--- src/rtl/rpsc_pkg.sv ---
// Shared types and timing constants for the RPSC power-supply card sequencers.
package rpsc_pkg;

  typedef enum logic [1:0] {
    ST_READY  = 2'd0,
    ST_SETTLE = 2'd1,
    ST_OK     = 2'd2,
    ST_TRIP   = 2'd3
  } rpsc_state_e;

  localparam int unsigned CLK_PERIOD_NS = 1280;
  localparam int unsigned TICKS_2S      = 1562500;
  localparam int unsigned TICKS_4S      = 3125000;

endpackage

--- src/rtl/rpsc_fault_filter.sv ---
// Per-channel fault debounce: a fault is accepted after FILT_TICKS consecutive
// high samples; any low sample drops it immediately.
module rpsc_fault_filter #(
  parameter int unsigned FILT_TICKS = 4
) (
  input  logic clk,
  input  logic reset,
  input  logic fault_in,
  output logic filt
);

  localparam int unsigned CW = $clog2(FILT_TICKS + 1);
  localparam logic [CW-1:0] FILT_MAX = CW'(FILT_TICKS);

  logic [CW-1:0] cnt;
  logic [CW-1:0] cnt_nx;

  always_comb begin
    cnt_nx = '0;
    if (fault_in) begin
      cnt_nx = (cnt == FILT_MAX) ? FILT_MAX : cnt + CW'(1);
    end
  end

  // filt is registered from the next count so it rises on the same edge the count saturates
  always_ff @(posedge clk) begin
    if (reset) begin
      cnt  <= '0;
      filt <= 1'b0;
    end else begin
      cnt  <= cnt_nx;
      filt <= (cnt_nx == FILT_MAX);
    end
  end

endmodule

--- src/rtl/rpsc_interlock_seq.sv ---
// Interlock and permissive sequencer for one RPSC supply stage: debounced,
// maskable, optionally latching faults with first-fault capture and a settle timer.
module rpsc_interlock_seq
  import rpsc_pkg::*;
#(
  parameter int unsigned N_FAULT      = 7,
  parameter int unsigned OK_TICKS     = 1562500,
  parameter int unsigned FILT_TICKS   = 4,
  parameter int unsigned LATCH_FAULTS = 1,
  localparam int unsigned FW = (N_FAULT > 1) ? $clog2(N_FAULT) : 1,
  localparam int unsigned TW = $clog2(OK_TICKS + 1)
) (
  input  logic               clk,
  input  logic               reset,
  input  logic [N_FAULT-1:0] fault_in,
  input  logic [N_FAULT-1:0] fault_mask,
  input  logic               upstream_ok,
  input  logic               ps_act,
  input  logic               u_low,
  input  logic               ack,
  output logic [1:0]         state,
  output logic               not_alarm,
  output logic               on_perm,
  output logic               ps_ok,
  output logic               not_u_low,
  output logic [N_FAULT-1:0] fault_latched,
  output logic [FW-1:0]      first_fault,
  output logic [TW-1:0]      settle_cnt
);

  localparam logic [TW-1:0] OK_MAX = TW'(OK_TICKS);

  rpsc_state_e        state_q;
  rpsc_state_e        state_nx;
  logic [N_FAULT-1:0] filt;
  logic [N_FAULT-1:0] set_v;
  logic [N_FAULT-1:0] latched_nx;
  logic [FW-1:0]      ff_enc;
  logic [FW-1:0]      ff_nx;
  logic [TW-1:0]      cnt_nx;
  logic               trip_nx;
  logic               run_ok;

  for (genvar g = 0; g < N_FAULT; g++) begin : g_filt
    rpsc_fault_filter #(
      .FILT_TICKS (FILT_TICKS)
    ) u_filt (
      .clk      (clk),
      .reset    (reset),
      .fault_in (fault_in[g]),
      .filt     (filt[g])
    );
  end

  assign set_v  = filt & ~fault_mask;
  assign run_ok = upstream_ok & ps_act;

  // Ack clears only bits whose set condition is gone, so set wins over ack
  always_comb begin
    latched_nx = fault_latched | set_v;
    if ((LATCH_FAULTS == 0) || ack) begin
      latched_nx = set_v;
    end
  end

  assign trip_nx = |latched_nx;

  // Lowest-index latched channel
  always_comb begin
    ff_enc = '0;
    for (int i = N_FAULT - 1; i >= 0; i--) begin
      if (latched_nx[i]) begin
        ff_enc = FW'(i);
      end
    end
  end

  always_comb begin
    state_nx = state_q;
    cnt_nx   = settle_cnt;
    ff_nx    = first_fault;
    case (state_q)
      ST_READY: begin
        if (run_ok) begin
          state_nx = ST_SETTLE;
          cnt_nx   = '0;
        end
      end
      ST_SETTLE: begin
        if (!run_ok) begin
          state_nx = ST_READY;
          cnt_nx   = '0;
        end else if (settle_cnt + TW'(1) == OK_MAX) begin
          state_nx = ST_OK;
          cnt_nx   = OK_MAX;
        end else begin
          cnt_nx = settle_cnt + TW'(1);
        end
      end
      ST_OK: begin
        if (!run_ok) begin
          state_nx = ST_READY;
        end
      end
      ST_TRIP: begin
        state_nx = ST_READY;
        cnt_nx   = '0;
      end
      default: begin
        state_nx = ST_READY;
        cnt_nx   = '0;
      end
    endcase
    // A pending fault overrides every other transition; the culprit is captured only on entry
    if (trip_nx) begin
      state_nx = ST_TRIP;
      cnt_nx   = '0;
      if (state_q != ST_TRIP) begin
        ff_nx = ff_enc;
      end
    end
  end

  always_ff @(posedge clk) begin
    if (reset) begin
      state_q       <= ST_READY;
      settle_cnt    <= '0;
      fault_latched <= '0;
      first_fault   <= '0;
      not_alarm     <= 1'b1;
      on_perm       <= 1'b1;
      ps_ok         <= 1'b0;
    end else begin
      state_q       <= state_nx;
      settle_cnt    <= cnt_nx;
      fault_latched <= latched_nx;
      first_fault   <= ff_nx;
      not_alarm     <= ~trip_nx;
      on_perm       <= (state_nx != ST_TRIP);
      ps_ok         <= (state_nx == ST_OK);
    end
  end

  assign state     = state_q;
  assign not_u_low = ~(ps_ok & u_low);

endmodule

--- config.mk ---
export PLATFORM = ihp-sg13g2
export DESIGN_NAME = rpsc_interlock_seq
export DESIGN_NICKNAME = d
export VERILOG_FILES = /design/src/rtl/rpsc_pkg.sv /design/src/rtl/rpsc_fault_filter.sv /design/src/rtl/rpsc_interlock_seq.sv
export SDC_FILE = /design/constraint.sdc
export NUM_CORES = 1
export LEC_CHECK = 0
export BUFFER_PORTS_ARGS = -buffer_cell sg13g2_buf_2
export CAP_MARGIN = 20
export CORE_MARGIN = 20
export CORE_UTILIZATION = 56
export CTS_CLUSTER_SIZE = 6
export DETAILED_ROUTE_END_ITERATION = 10
export PLACE_DENSITY_LB_ADDON = 0.25
export REMOVE_ABC_BUFFERS = 1
export SLEW_MARGIN = 0
export SYNTH_ARGS = -nofsm -noshare
export SYNTH_HDL_FRONTEND = slang
export SYNTH_SLANG_ARGS = --single-unit
--- constraint.sdc ---
create_clock -name clk -period 1.9 [get_ports clk]
set_input_delay 0.095 -clock clk [delete_from_list [all_inputs] [get_ports clk]]
set_output_delay 0.095 -clock clk [all_outputs]
set_load 0.05 [all_outputs]
==> flow_metrics.env, run 1 <==
export IMPL_grt_pass1_vias=2641
export IMPL_dieHeight_um=141
export IMPL_grt_start_max_net_pins=17
export IMPL_required_ns=2.10
export IMPL_num_vias=2713
export IMPL_hp_start="fault_mask[5]"
export IMPL_pin_count=57
export IMPL_post_route_period_util_pct=85.0
export IMPL_yosysTopAreaCell="dfrbpq_1"
export IMPL_min_to="fault_latched[5]"
export IMPL_synth_cell_types=27
export IMPL_drv_fanout=1
export IMPL_cts_tree="done"
export IMPL_hpwl_um=8000
export IMPL_place_port_buffers=56
export IMPL_drt_vias_per_instance=5.49
export IMPL_cp_max_fo=8
export IMPL_cts_inserted_buffers=17
export IMPL_rr_startpoint="settle_cnt[0]"
export IMPL_cp_slowest_stage_delay_ns=0.34
export IMPL_timing_critical_path_mode_cell="nand4_1"
export IMPL_cp_buffers_inverters=0
export IMPL_finalSetupViolCount=0
export IMPL_wirelength_um=10000
export IMPL_relSlewSlack_pct=88.0
export IMPL_crit_start="settle_cnt[0]"
export IMPL_leakage_nw=181
export IMPL_reg2reg_to="settle_cnt[20]"
export IMPL_overflow=0
export IMPL_netlist_instances=345
export IMPL_drc_errors=0
export IMPL_area_growth_pct=27.1
export IMPL_crit_chain="nand4_1 -> nor4_2 -> and2_1 -> nand4_1 -> xor2_1 -> nor3_2"
export IMPL_finalHoldViolations=0
export IMPL_rrSetupSlack_ns=0.28
export IMPL_endpoint_kind="flip-flop"
export IMPL_fillers=443
export IMPL_n_antenna_cell=0
export IMPL_row_count=25
export IMPL_whs_path_depth=3
export IMPL_drv_slew=0
export IMPL_gp_congestion=0.503
export IMPL_period_needed_ns=1.62
export IMPL_ys_ff_latch=63
export IMPL_final_cell_mix="63 x dfrbpq_1, 63 x tiehi, 56 x buf_2"
export IMPL_yosys_most_used_dff="dfrbpq_1"
export IMPL_design_area_um2=7200
export IMPL_setup_tns_ns=0
export IMPL_yosys_area_top_type_share_pct=54.5
export IMPL_ant_nets=0
export IMPL_syn_cell_area_um2=5670
export IMPL_path_clk_slew_ns=0.03
export IMPL_grtUsageTotal_pct=7.23
export IMPL_antenna_found_initial=0
export IMPL_htreeDepth=4
export IMPL_wl_per_cell_um=20.3
export IMPL_fin_nets=515
export IMPL_cp_arrival_ns=1.81
export IMPL_grt_pass1_wl_um=16100
export IMPL_cp_top_family="simple AND/OR/NAND/NOR gates"
export IMPL_multi_input_area_um2=2430
export IMPL_root_buffer="buf_4"
export IMPL_insertion_delay_ns=0.33
export IMPL_crit_path_start_kind="flip-flop"
export IMPL_die_area_um2=19800
export IMPL_nWellTaps=0
export IMPL_die_w_um=141
export IMPL_dpl_instance_area_um2=6620
export IMPL_failed_checks="fanout limit"
export IMPL_status="finished with violations"
export IMPL_drt_iter0_markers=171
export IMPL_drive_gt1_share_pct=15.2
export IMPL_regArea_um2=3090
export IMPL_fmax_ghz=0.619
export IMPL_rsz0062_at_grt="false"
export IMPL_maxCapViolCount=0
export IMPL_cts_resized=0
export IMPL_vdd_drop_max_uv=4510
export IMPL_power_density_nw_per_um2=406
export IMPL_fin_skew_ns=0.0100
export IMPL_crit_type="reg -> reg"
export IMPL_initial_core_util_pct=59.8
export IMPL_crit_slowest_cell="nor4_2"
export IMPL_clock_sinks=63
export IMPL_yosysWarnings=1
export IMPL_synth_area_per_cell_um2=16.4
export IMPL_worst_r2r_path_depth=6
export IMPL_synth_area_leaders="dfrbpq_1 54%, nand2b_1 6.6%, a21oi_1 6.1%"
export IMPL_dr_pass1_iters=4
export IMPL_ys_seq_area_share_pct=54.5
export IMPL_worst_slew_pin_slew_ns=0.300
export IMPL_cts_path_max_buffers=2
export IMPL_core_area_um2=9480
export IMPL_min_delay_path_class="in -> reg"
## kinds of logic after synthesis
family	share of synthesized area (%)
muxes	0.320
and+or+nand+nor	28.4
other	0.128
xor gates and xnor gates	3.07
DFF	54.5
buffers and inverters	2.47
AOI/OAI and AO/OA	11.2
## layout make-up
cell class                      count  share of cell area [%]
Multi-Input combinational cell    262                    33.8
Clock buffer                       17                    5.44
Clock inverter                      1                  0.0756
Sequential cell                    63                    42.9
Timing Repair Buffer               80                    10.9
Tie cell                           63                    6.35
Inverter                            8                   0.605
## worst max-delay path by stage
stage	endpoint	slack, ns	cells after the start
after floorplan	settle_cnt[20]	0.29	6
after global placement	settle_cnt[20]	0.38	6
after detailed placement	settle_cnt[20]	0.32	6
after CTS	settle_cnt[20]	0.29	6
after global routing	settle_cnt[20]	0.13	6
final	settle_cnt[20]	0.28	6
## through the flow
| step | utilization [%] | worst slack [ns] | instances | hold WS, ns | power (W) |
|---|---|---|---|---|---|
| after floorplan | - | 0.294 | 396 | 0.148 | 0.00190 |
| after global placement | 69.9 | 0.383 | 465 | 0.270 | 0.00194 |
| after detailed placement | 69.9 | 0.319 | 465 | 0.267 | 0.00194 |
| after CTS | 75.9 | 0.294 | 494 | 0.0200 | 0.00294 |
| after global routing | 75.9 | 0.131 | 494 | 0.0223 | 0.00300 |
| final | 75.9 | 0.285 | 494 | 0.0276 | 0.00292 |
## worst reg2reg max path: stages, from the launching register on
cell      delay, ns
dfrbpq_1       0.25
nand4_1        0.30
nor4_2         0.34
and2_1         0.22
nand4_1        0.16
xor2_1         0.14
nor3_2         0.07
## report_power, final
group	switching, W	internal [W]
Sequential	0.00000980	0.00181
Clock	0.000350	0.000634
Combinational	0.0000640	0.0000518
Total	0.000424	0.00250
## Yosys cell counts (7+ instances only)
cell type   n
nand2b_1   41
nor2b_1     9
o21ai_1    21
dfrbpq_1   63
or2_1      11
nand2_1    25
nand4_1    14
nor2_1     44
xnor2_1     8
inv_1       8
and2_1      8
buf_1      10
a21oi_1    38
a22oi_1     9
nor3_1      7
## sequential cells by signal, summed over array words and instances, names as in the netlist
name,cells
settle_cnt,21
state,2
not_alarm,1
ps_ok,1
g_filt.u_filt.filt,7
first_fault,3
g_filt.u_filt.cnt,21
fault_latched,7
## per-layer routing
metal | track usage (%) | wire length [um] | vias up
Metal1 | - | - | 1465
Metal5 | 0 | 14 | -
Metal2 | 19.1 | 5450 | 1174
Metal4 | 0 | 303 | 2
Metal3 | 10.9 | 4260 | 72
## timing repair
action | in CTS | in global routing
setup buffers | 0 | 0
hold endpoints to repair | 28 | 0
hold buffers | 11 | 0
Note: power is estimated with default switching activity, not from simulation.
==> inputs of run 2 (changes only) <==
CORE_UTILIZATION = 60   (was 56)
SYNTH_HIERARCHICAL = 1   (was unset)
clock period = 2 ns   (was 1.9 ns; I/O delays follow)
==> run 2 against run 1 <==
  * The run still ends with fanout limit unresolved
  * Critical path depth unchanged
  * Synthesized area is 3.4% higher
  * Critical path type unchanged
  * Combinational power decreased by 7%
  * Global-route usage grew 0.84 points
  * Largest power group unchanged
  * Non-clock buffer count stayed put
  * Cell area grew 1.7%
==> flow_metrics.env, run 2 <==
export IMPL_synth_area_per_cell_um2=16.4
export IMPL_drt_iter0_markers=261
export IMPL_wl_per_cell_um=22.2
export IMPL_syn_cell_area_um2=5860
export IMPL_maxCapViolCount=0
export IMPL_grt_pass1_wl_um=17600
export IMPL_die_w_um=139
export IMPL_cp_max_fo=7
export IMPL_cts_path_max_buffers=2
export IMPL_yosys_area_top_type_share_pct=52.7
export IMPL_synthTopCellsByCount="63 x dfrbpq_1, 44 x a21oi_1, 36 x nor2_1"
export IMPL_postCtsSetupBuffers=0
export IMPL_min_delay_path_class="in -> reg"
export IMPL_drv_fanout=1
export IMPL_worst_slew_pin_slew_ns=0.457
export IMPL_dr_pass1_iters=4
export IMPL_hpwl_um=8310
export IMPL_place_port_buffers=56
export IMPL_stdcell_count=500
export IMPL_fmax_ghz=0.578
export IMPL_fillers=393
export IMPL_gp_congestion=0.512
export IMPL_cts_resized=0
export IMPL_finalHoldViolations=0
export IMPL_drt_vias_per_instance=5.75
export IMPL_ant_nets=0
export IMPL_min_to="fault_latched[5]"
export IMPL_die_area_um2=19300
export IMPL_n_antenna_cell=0
export IMPL_dieHeight_um=139
export IMPL_path_clk_slew_ns=0.03
export IMPL_status="finished with violations"
export IMPL_relSlewSlack_pct=81.8
export IMPL_cp_arrival_ns=1.91
export IMPL_rr_startpoint="settle_cnt[5]"
export IMPL_required_ns=2.18
export IMPL_failed_checks="fanout limit"
export IMPL_pin_count=57
export IMPL_design_area_um2=7320
export IMPL_grt_start_max_net_pins=17
export IMPL_synth_cell_types=29
export IMPL_antenna_found_initial=0
export IMPL_dpl_instance_area_um2=6790
export IMPL_crit_path_start_kind="flip-flop"
export IMPL_reg2reg_to="state[0]"
export IMPL_final_cell_mix="63 x dfrbpq_1, 63 x tiehi, 57 x buf_2"
export IMPL_fin_nets=521
export IMPL_endpoint_kind="flip-flop"
export IMPL_power_density_nw_per_um2=381
export IMPL_initial_core_util_pct=63.0
export IMPL_yosys_most_used_dff="dfrbpq_1"
export IMPL_core_area_um2=9300
export IMPL_vdd_drop_max_uv=4320
export IMPL_insertion_delay_ns=0.33
export IMPL_num_vias=2876
export IMPL_finalSetupViolCount=0
export IMPL_fin_skew_ns=0.00266
export IMPL_period_needed_ns=1.73
export IMPL_htreeDepth=4
export IMPL_area_growth_pct=25.0
export IMPL_yosysTopAreaCell="dfrbpq_1"
export IMPL_ys_ff_latch=63
export IMPL_rrSetupSlack_ns=0.27
export IMPL_rsz0062_at_grt="false"
export IMPL_synth_area_leaders="dfrbpq_1 53%, a21oi_1 6.8%, nand2b_1 4.8%"
export IMPL_ys_seq_area_share_pct=52.7
export IMPL_overflow=0
export IMPL_worst_r2r_path_depth=6
export IMPL_drive_gt1_share_pct=18.6
export IMPL_grtUsageTotal_pct=8.08
export IMPL_cts_inserted_buffers=17
export IMPL_dpl_cell_count=474
export IMPL_leakage_nw=167
export IMPL_row_count=25
export IMPL_drc_errors=0
export IMPL_synthXorXnorAreaFrac_pct=3.22
export IMPL_setup_tns_ns=0
export IMPL_netlist_instances=358
export IMPL_synth_most_common_cell="dfrbpq_1"
export IMPL_post_route_period_util_pct=86.5
export IMPL_cts_hold_buf=7
export IMPL_yosysWarnings=10
export IMPL_cts_tree="done"
export IMPL_hp_start="fault_mask[5]"
export IMPL_grt_pass1_vias=2876
export IMPL_clock_sinks=63
export IMPL_synth_compound_area_share_pct=11.4
export IMPL_synth_comb_area_leader="simple AND/OR/NAND/NOR gates"
export IMPL_synth_simple_area_share_pct=28.7
export IMPL_nWellTaps=0
export IMPL_wirelength_um=11100
export IMPL_root_buffer="buf_4"
export IMPL_crit_type="reg -> reg"
export IMPL_drv_slew=0
export IMPL_top_regs="g_filt.u_filt/cnt (21), settle_cnt (21)"
export IMPL_whs_path_depth=3
export IMPL_yosys_mux_area_fraction_pct=0.310
export IMPL_finish_utilization_pct=78.7
run 2: cell types whose count changed after synthesis, sizes merged, moves of 4 or more:
cell | previous run | this run
nor2b | 9 | 13
tiehi | 1 | 8
nand2 | 25 | 32
nor3 | 8 | 16
xor2 | 4 | 0
a21oi | 38 | 44
xnor2 | 8 | 13
nor4 | 5 | 10
o21ai | 21 | 14
nor2 | 44 | 36
nand2b | 41 | 31
run 2: where the power goes:
| group | internal [W] | switching, W |
|---|---|---|
| Sequential | 0.00172 | 0.0000113 |
| Clock | 0.000603 | 0.000343 |
| Combinational | 0.0000468 | 0.0000613 |
| Total | 0.00237 | 0.000416 |
run 2: worst max path at each step:
| stage | slack [ns] | cells after the start | from | endpoint |
|---|---|---|---|---|
| after detailed placement | 0.34 | 6 | settle_cnt[5] | state[0] |
| after CTS | 0.31 | 6 | settle_cnt[5] | state[0] |
| after floorplan | 0.38 | 6 | settle_cnt[3] | state[0] |
| after global placement | 0.48 | 6 | settle_cnt[5] | state[0] |
| final | 0.27 | 6 | settle_cnt[5] | state[0] |
| after global routing | 0.16 | 6 | settle_cnt[5] | state[0] |
run 2: final cells by class:
class,count,area (um2),area share (%)
Sequential cell,63,3090,42.2
Multi-Input combinational cell,265,2550,34.9
Timing Repair Buffer,80,764,10.4
Tie cell,63,457,6.25
Clock buffer,17,392,5.35
Inverter,11,59.9,0.818
Clock inverter,1,5.44,0.0744
run 2: per-layer routing:
metal	GRT usage, %	wire [um]	vias up
Metal2	21.7	5990	1283
Metal3	11.7	4550	93
Metal4	0.217	553	0
Metal1	-	-	1500
Metal5	0	0	-
run 2: cell families after synthesis:
family,count (synthesis)
AOI/OAI and AO/OA,70
other,8
buffers and inverters,22
and+or+nand+nor,181
DFF,63
xor gates and xnor gates,13
muxes,1
run 2: per-stage QoR:
stage               total power, W  hold slack (ns)  setup WS, ns
CTS                        0.00280          0.00485         0.306
floorplan                  0.00180            0.153         0.384
global placement           0.00184            0.287         0.484
finish                     0.00279           0.0286         0.269
detailed placement         0.00184            0.288         0.339
global route               0.00287           0.0253         0.158
run 2: critical path: stages, from the launching register on:
cell and delay, ns:
dfrbpq_1 0.24, nand4_1 0.43, nor4_2 0.40, nand2_2 0.16, xnor2_1 0.12, and2_1 0.08, a221oi_1 0.14
==> inputs of run 3 (changes only) <==
CORE_MARGIN = 30   (was 20)
CTS_CLUSTER_DIAMETER = 40   (was unset)
==> run 3 against run 2 <==
  * The run still ends with fanout limit unresolved
  * Routed wire length increased by 3.1%
  * Fmax grew 4.0%
  * Highest routed layer is now Metal5
  * Sequential power about the same
  * Clock power down 1%
  * Cell area grew 0.55%
  * Largest cell class unchanged
  * Die area grew 31%
  * Core utilization fell by 2.6 points
  * Global-route usage down 1.9 points
  * Largest power group unchanged
  * Critical endpoint unchanged
==> flow_metrics.env, run 3 (synthesized netlist as in run 2, its figures left out) <==
export IMPL_status="finished with violations"
export IMPL_failed_checks="fanout limit"
export IMPL_insertion_delay_ns=0.33
export IMPL_htreeDepth=4
export IMPL_fillers=443
export IMPL_drive_gt1_share_pct=18.1
export IMPL_dr_pass1_iters=4
export IMPL_drv_fanout=1
export IMPL_clock_sinks=63
export IMPL_dpl_cell_count=474
export IMPL_maxCapViolCount=0
export IMPL_die_area_um2=25200
export IMPL_crit_path_end="state[0]"
export IMPL_cts_tree="done"
export IMPL_nWellTaps=0
export IMPL_power_density_nw_per_um2=378
export IMPL_n_antenna_cell=0
export IMPL_cts_hold_buf=9
export IMPL_overflow=0
export IMPL_setup_tns_ns=0
export IMPL_antenna_found_initial=0
export IMPL_top_regs="g_filt.u_filt/cnt (21), settle_cnt (21)"
export IMPL_grt_pass1_wl_um=17300
export IMPL_grtUsageTotal_pct=6.14
export IMPL_hpwl_um=8810
export IMPL_cp_arrival_ns=1.85
export IMPL_post_route_period_util_pct=83.2
export IMPL_grt_start_max_net_pins=17
export IMPL_postCtsSetupBuffers=0
export IMPL_crit_type="reg -> reg"
export IMPL_num_vias=2831
export IMPL_die_w_um=159
export IMPL_finalHoldViolations=0
export IMPL_worst_slew_pin_slew_ns=0.402
export IMPL_cts_path_max_buffers=2
export IMPL_gp_congestion=0.516
export IMPL_rsz0062_at_grt="false"
export IMPL_stdcell_count=503
export IMPL_drc_errors=0
export IMPL_cp_max_fo=7
export IMPL_core_area_um2=9670
export IMPL_min_delay_path_class="in -> reg"
export IMPL_cts_resized=0
export IMPL_worst_r2r_path_depth=6
export IMPL_grt_pass1_vias=2673
export IMPL_path_clk_slew_ns=0.03
export IMPL_initial_core_util_pct=60.6
export IMPL_root_buffer="buf_4"
export IMPL_cts_inserted_buffers=17
export IMPL_leakage_nw=182
export IMPL_fin_skew_ns=0.00409
export IMPL_regArea_um2=3090
export IMPL_place_port_buffers=56
export IMPL_wl_per_cell_um=22.7
export IMPL_reg2reg_to="state[0]"
export IMPL_drt_iter0_markers=231
export IMPL_finish_utilization_pct=76.1
export IMPL_ant_nets=0
export IMPL_dieHeight_um=159
export IMPL_row_count=26
export IMPL_finalSetupViolCount=0
export IMPL_wirelength_um=11400
export IMPL_fmax_ghz=0.601
export IMPL_pin_count=57
export IMPL_relSlewSlack_pct=84.0
export IMPL_final_cell_mix="63 x dfrbpq_1, 63 x tiehi, 56 x buf_2"
export IMPL_crit_path_start_kind="flip-flop"
export IMPL_fin_nets=524
export IMPL_drt_vias_per_instance=5.63
export IMPL_period_needed_ns=1.66
export IMPL_drv_slew=0
export IMPL_whs_ns=0.0633
export IMPL_crit_start="settle_cnt[6]"
export IMPL_rrSetupSlack_ns=0.34
export IMPL_required_ns=2.18
export IMPL_multi_input_area_um2=2550
export IMPL_rr_startpoint="settle_cnt[6]"
export IMPL_area_growth_pct=25.7
export IMPL_vdd_drop_max_uv=4960
export IMPL_hp_start="upstream_ok"
export IMPL_endpoint_kind="flip-flop"
-- run 3: cell count changes in the layout (fill, tap and decap cells not counted), sizes merged --
cell / change
dlygate4sd3: +3
-- run 3: report_power, final --
group | switching, W | internal [W] | total, W
Combinational | 0.0000619 | 0.0000493 | 0.000111
Sequential | 0.0000111 | 0.00172 | 0.00173
Clock | 0.000334 | 0.000603 | 0.000936
-- run 3: worst min path at each step --
| stage | depth (start not counted) | to | slack [ns] |
|---|---|---|---|
| finish | 5 | ps_ok | 0.06 |
| global route | 3 | fault_latched[5] | 0.05 |
| CTS | 3 | fault_latched[5] | 0.002 |
| detailed placement | 2 | fault_latched[5] | 0.28 |
| global placement | 2 | first_fault[2] | 0.28 |
| floorplan | 1 | fault_latched[2] | 0.15 |
-- run 3: cell type report --
type | instances | share of cell area (%)
clock buffers | 17 | 5.33
tie cells | 63 | 6.21
repair buffers | 83 | 10.9
inverters | 11 | 0.814
clock inverters | 1 | 0.0740
flip-flops and latches | 63 | 41.9
multi-input cells | 265 | 34.7
-- run 3: metal layers --
metal | global-route usage [%] | part of all wire (%) | up-vias | wire, um
Metal5 | 0 | 0.42 | - | 48
Metal3 | 8.65 | 39 | 75 | 4500
Metal1 | - | - | 1501 | -
Metal2 | 16.9 | 57 | 1252 | 6520
Metal4 | 0 | 3.2 | 3 | 366
-- run 3: worst max-delay path, cell delays in order, from the launching register on --
cell and delay (ns):
dfrbpq_1 0.24, nand4_1 0.38, nor4_2 0.41, nand2_2 0.16, xnor2_1 0.12, and2_1 0.08
a221oi_1 0.13
-- run 3: per-stage QoR --
stage / setup WS (ns) / total power [W] / instance area (um2)
final: 0.336 / 0.00278 / 7360
after detailed placement: 0.359 / 0.00184 / 6780
after global placement: 0.434 / 0.00184 / 6780
after floorplan: 0.384 / 0.00180 / 6160
after global routing: 0.180 / 0.00286 / 7360
after CTS: 0.343 / 0.00279 / 7330
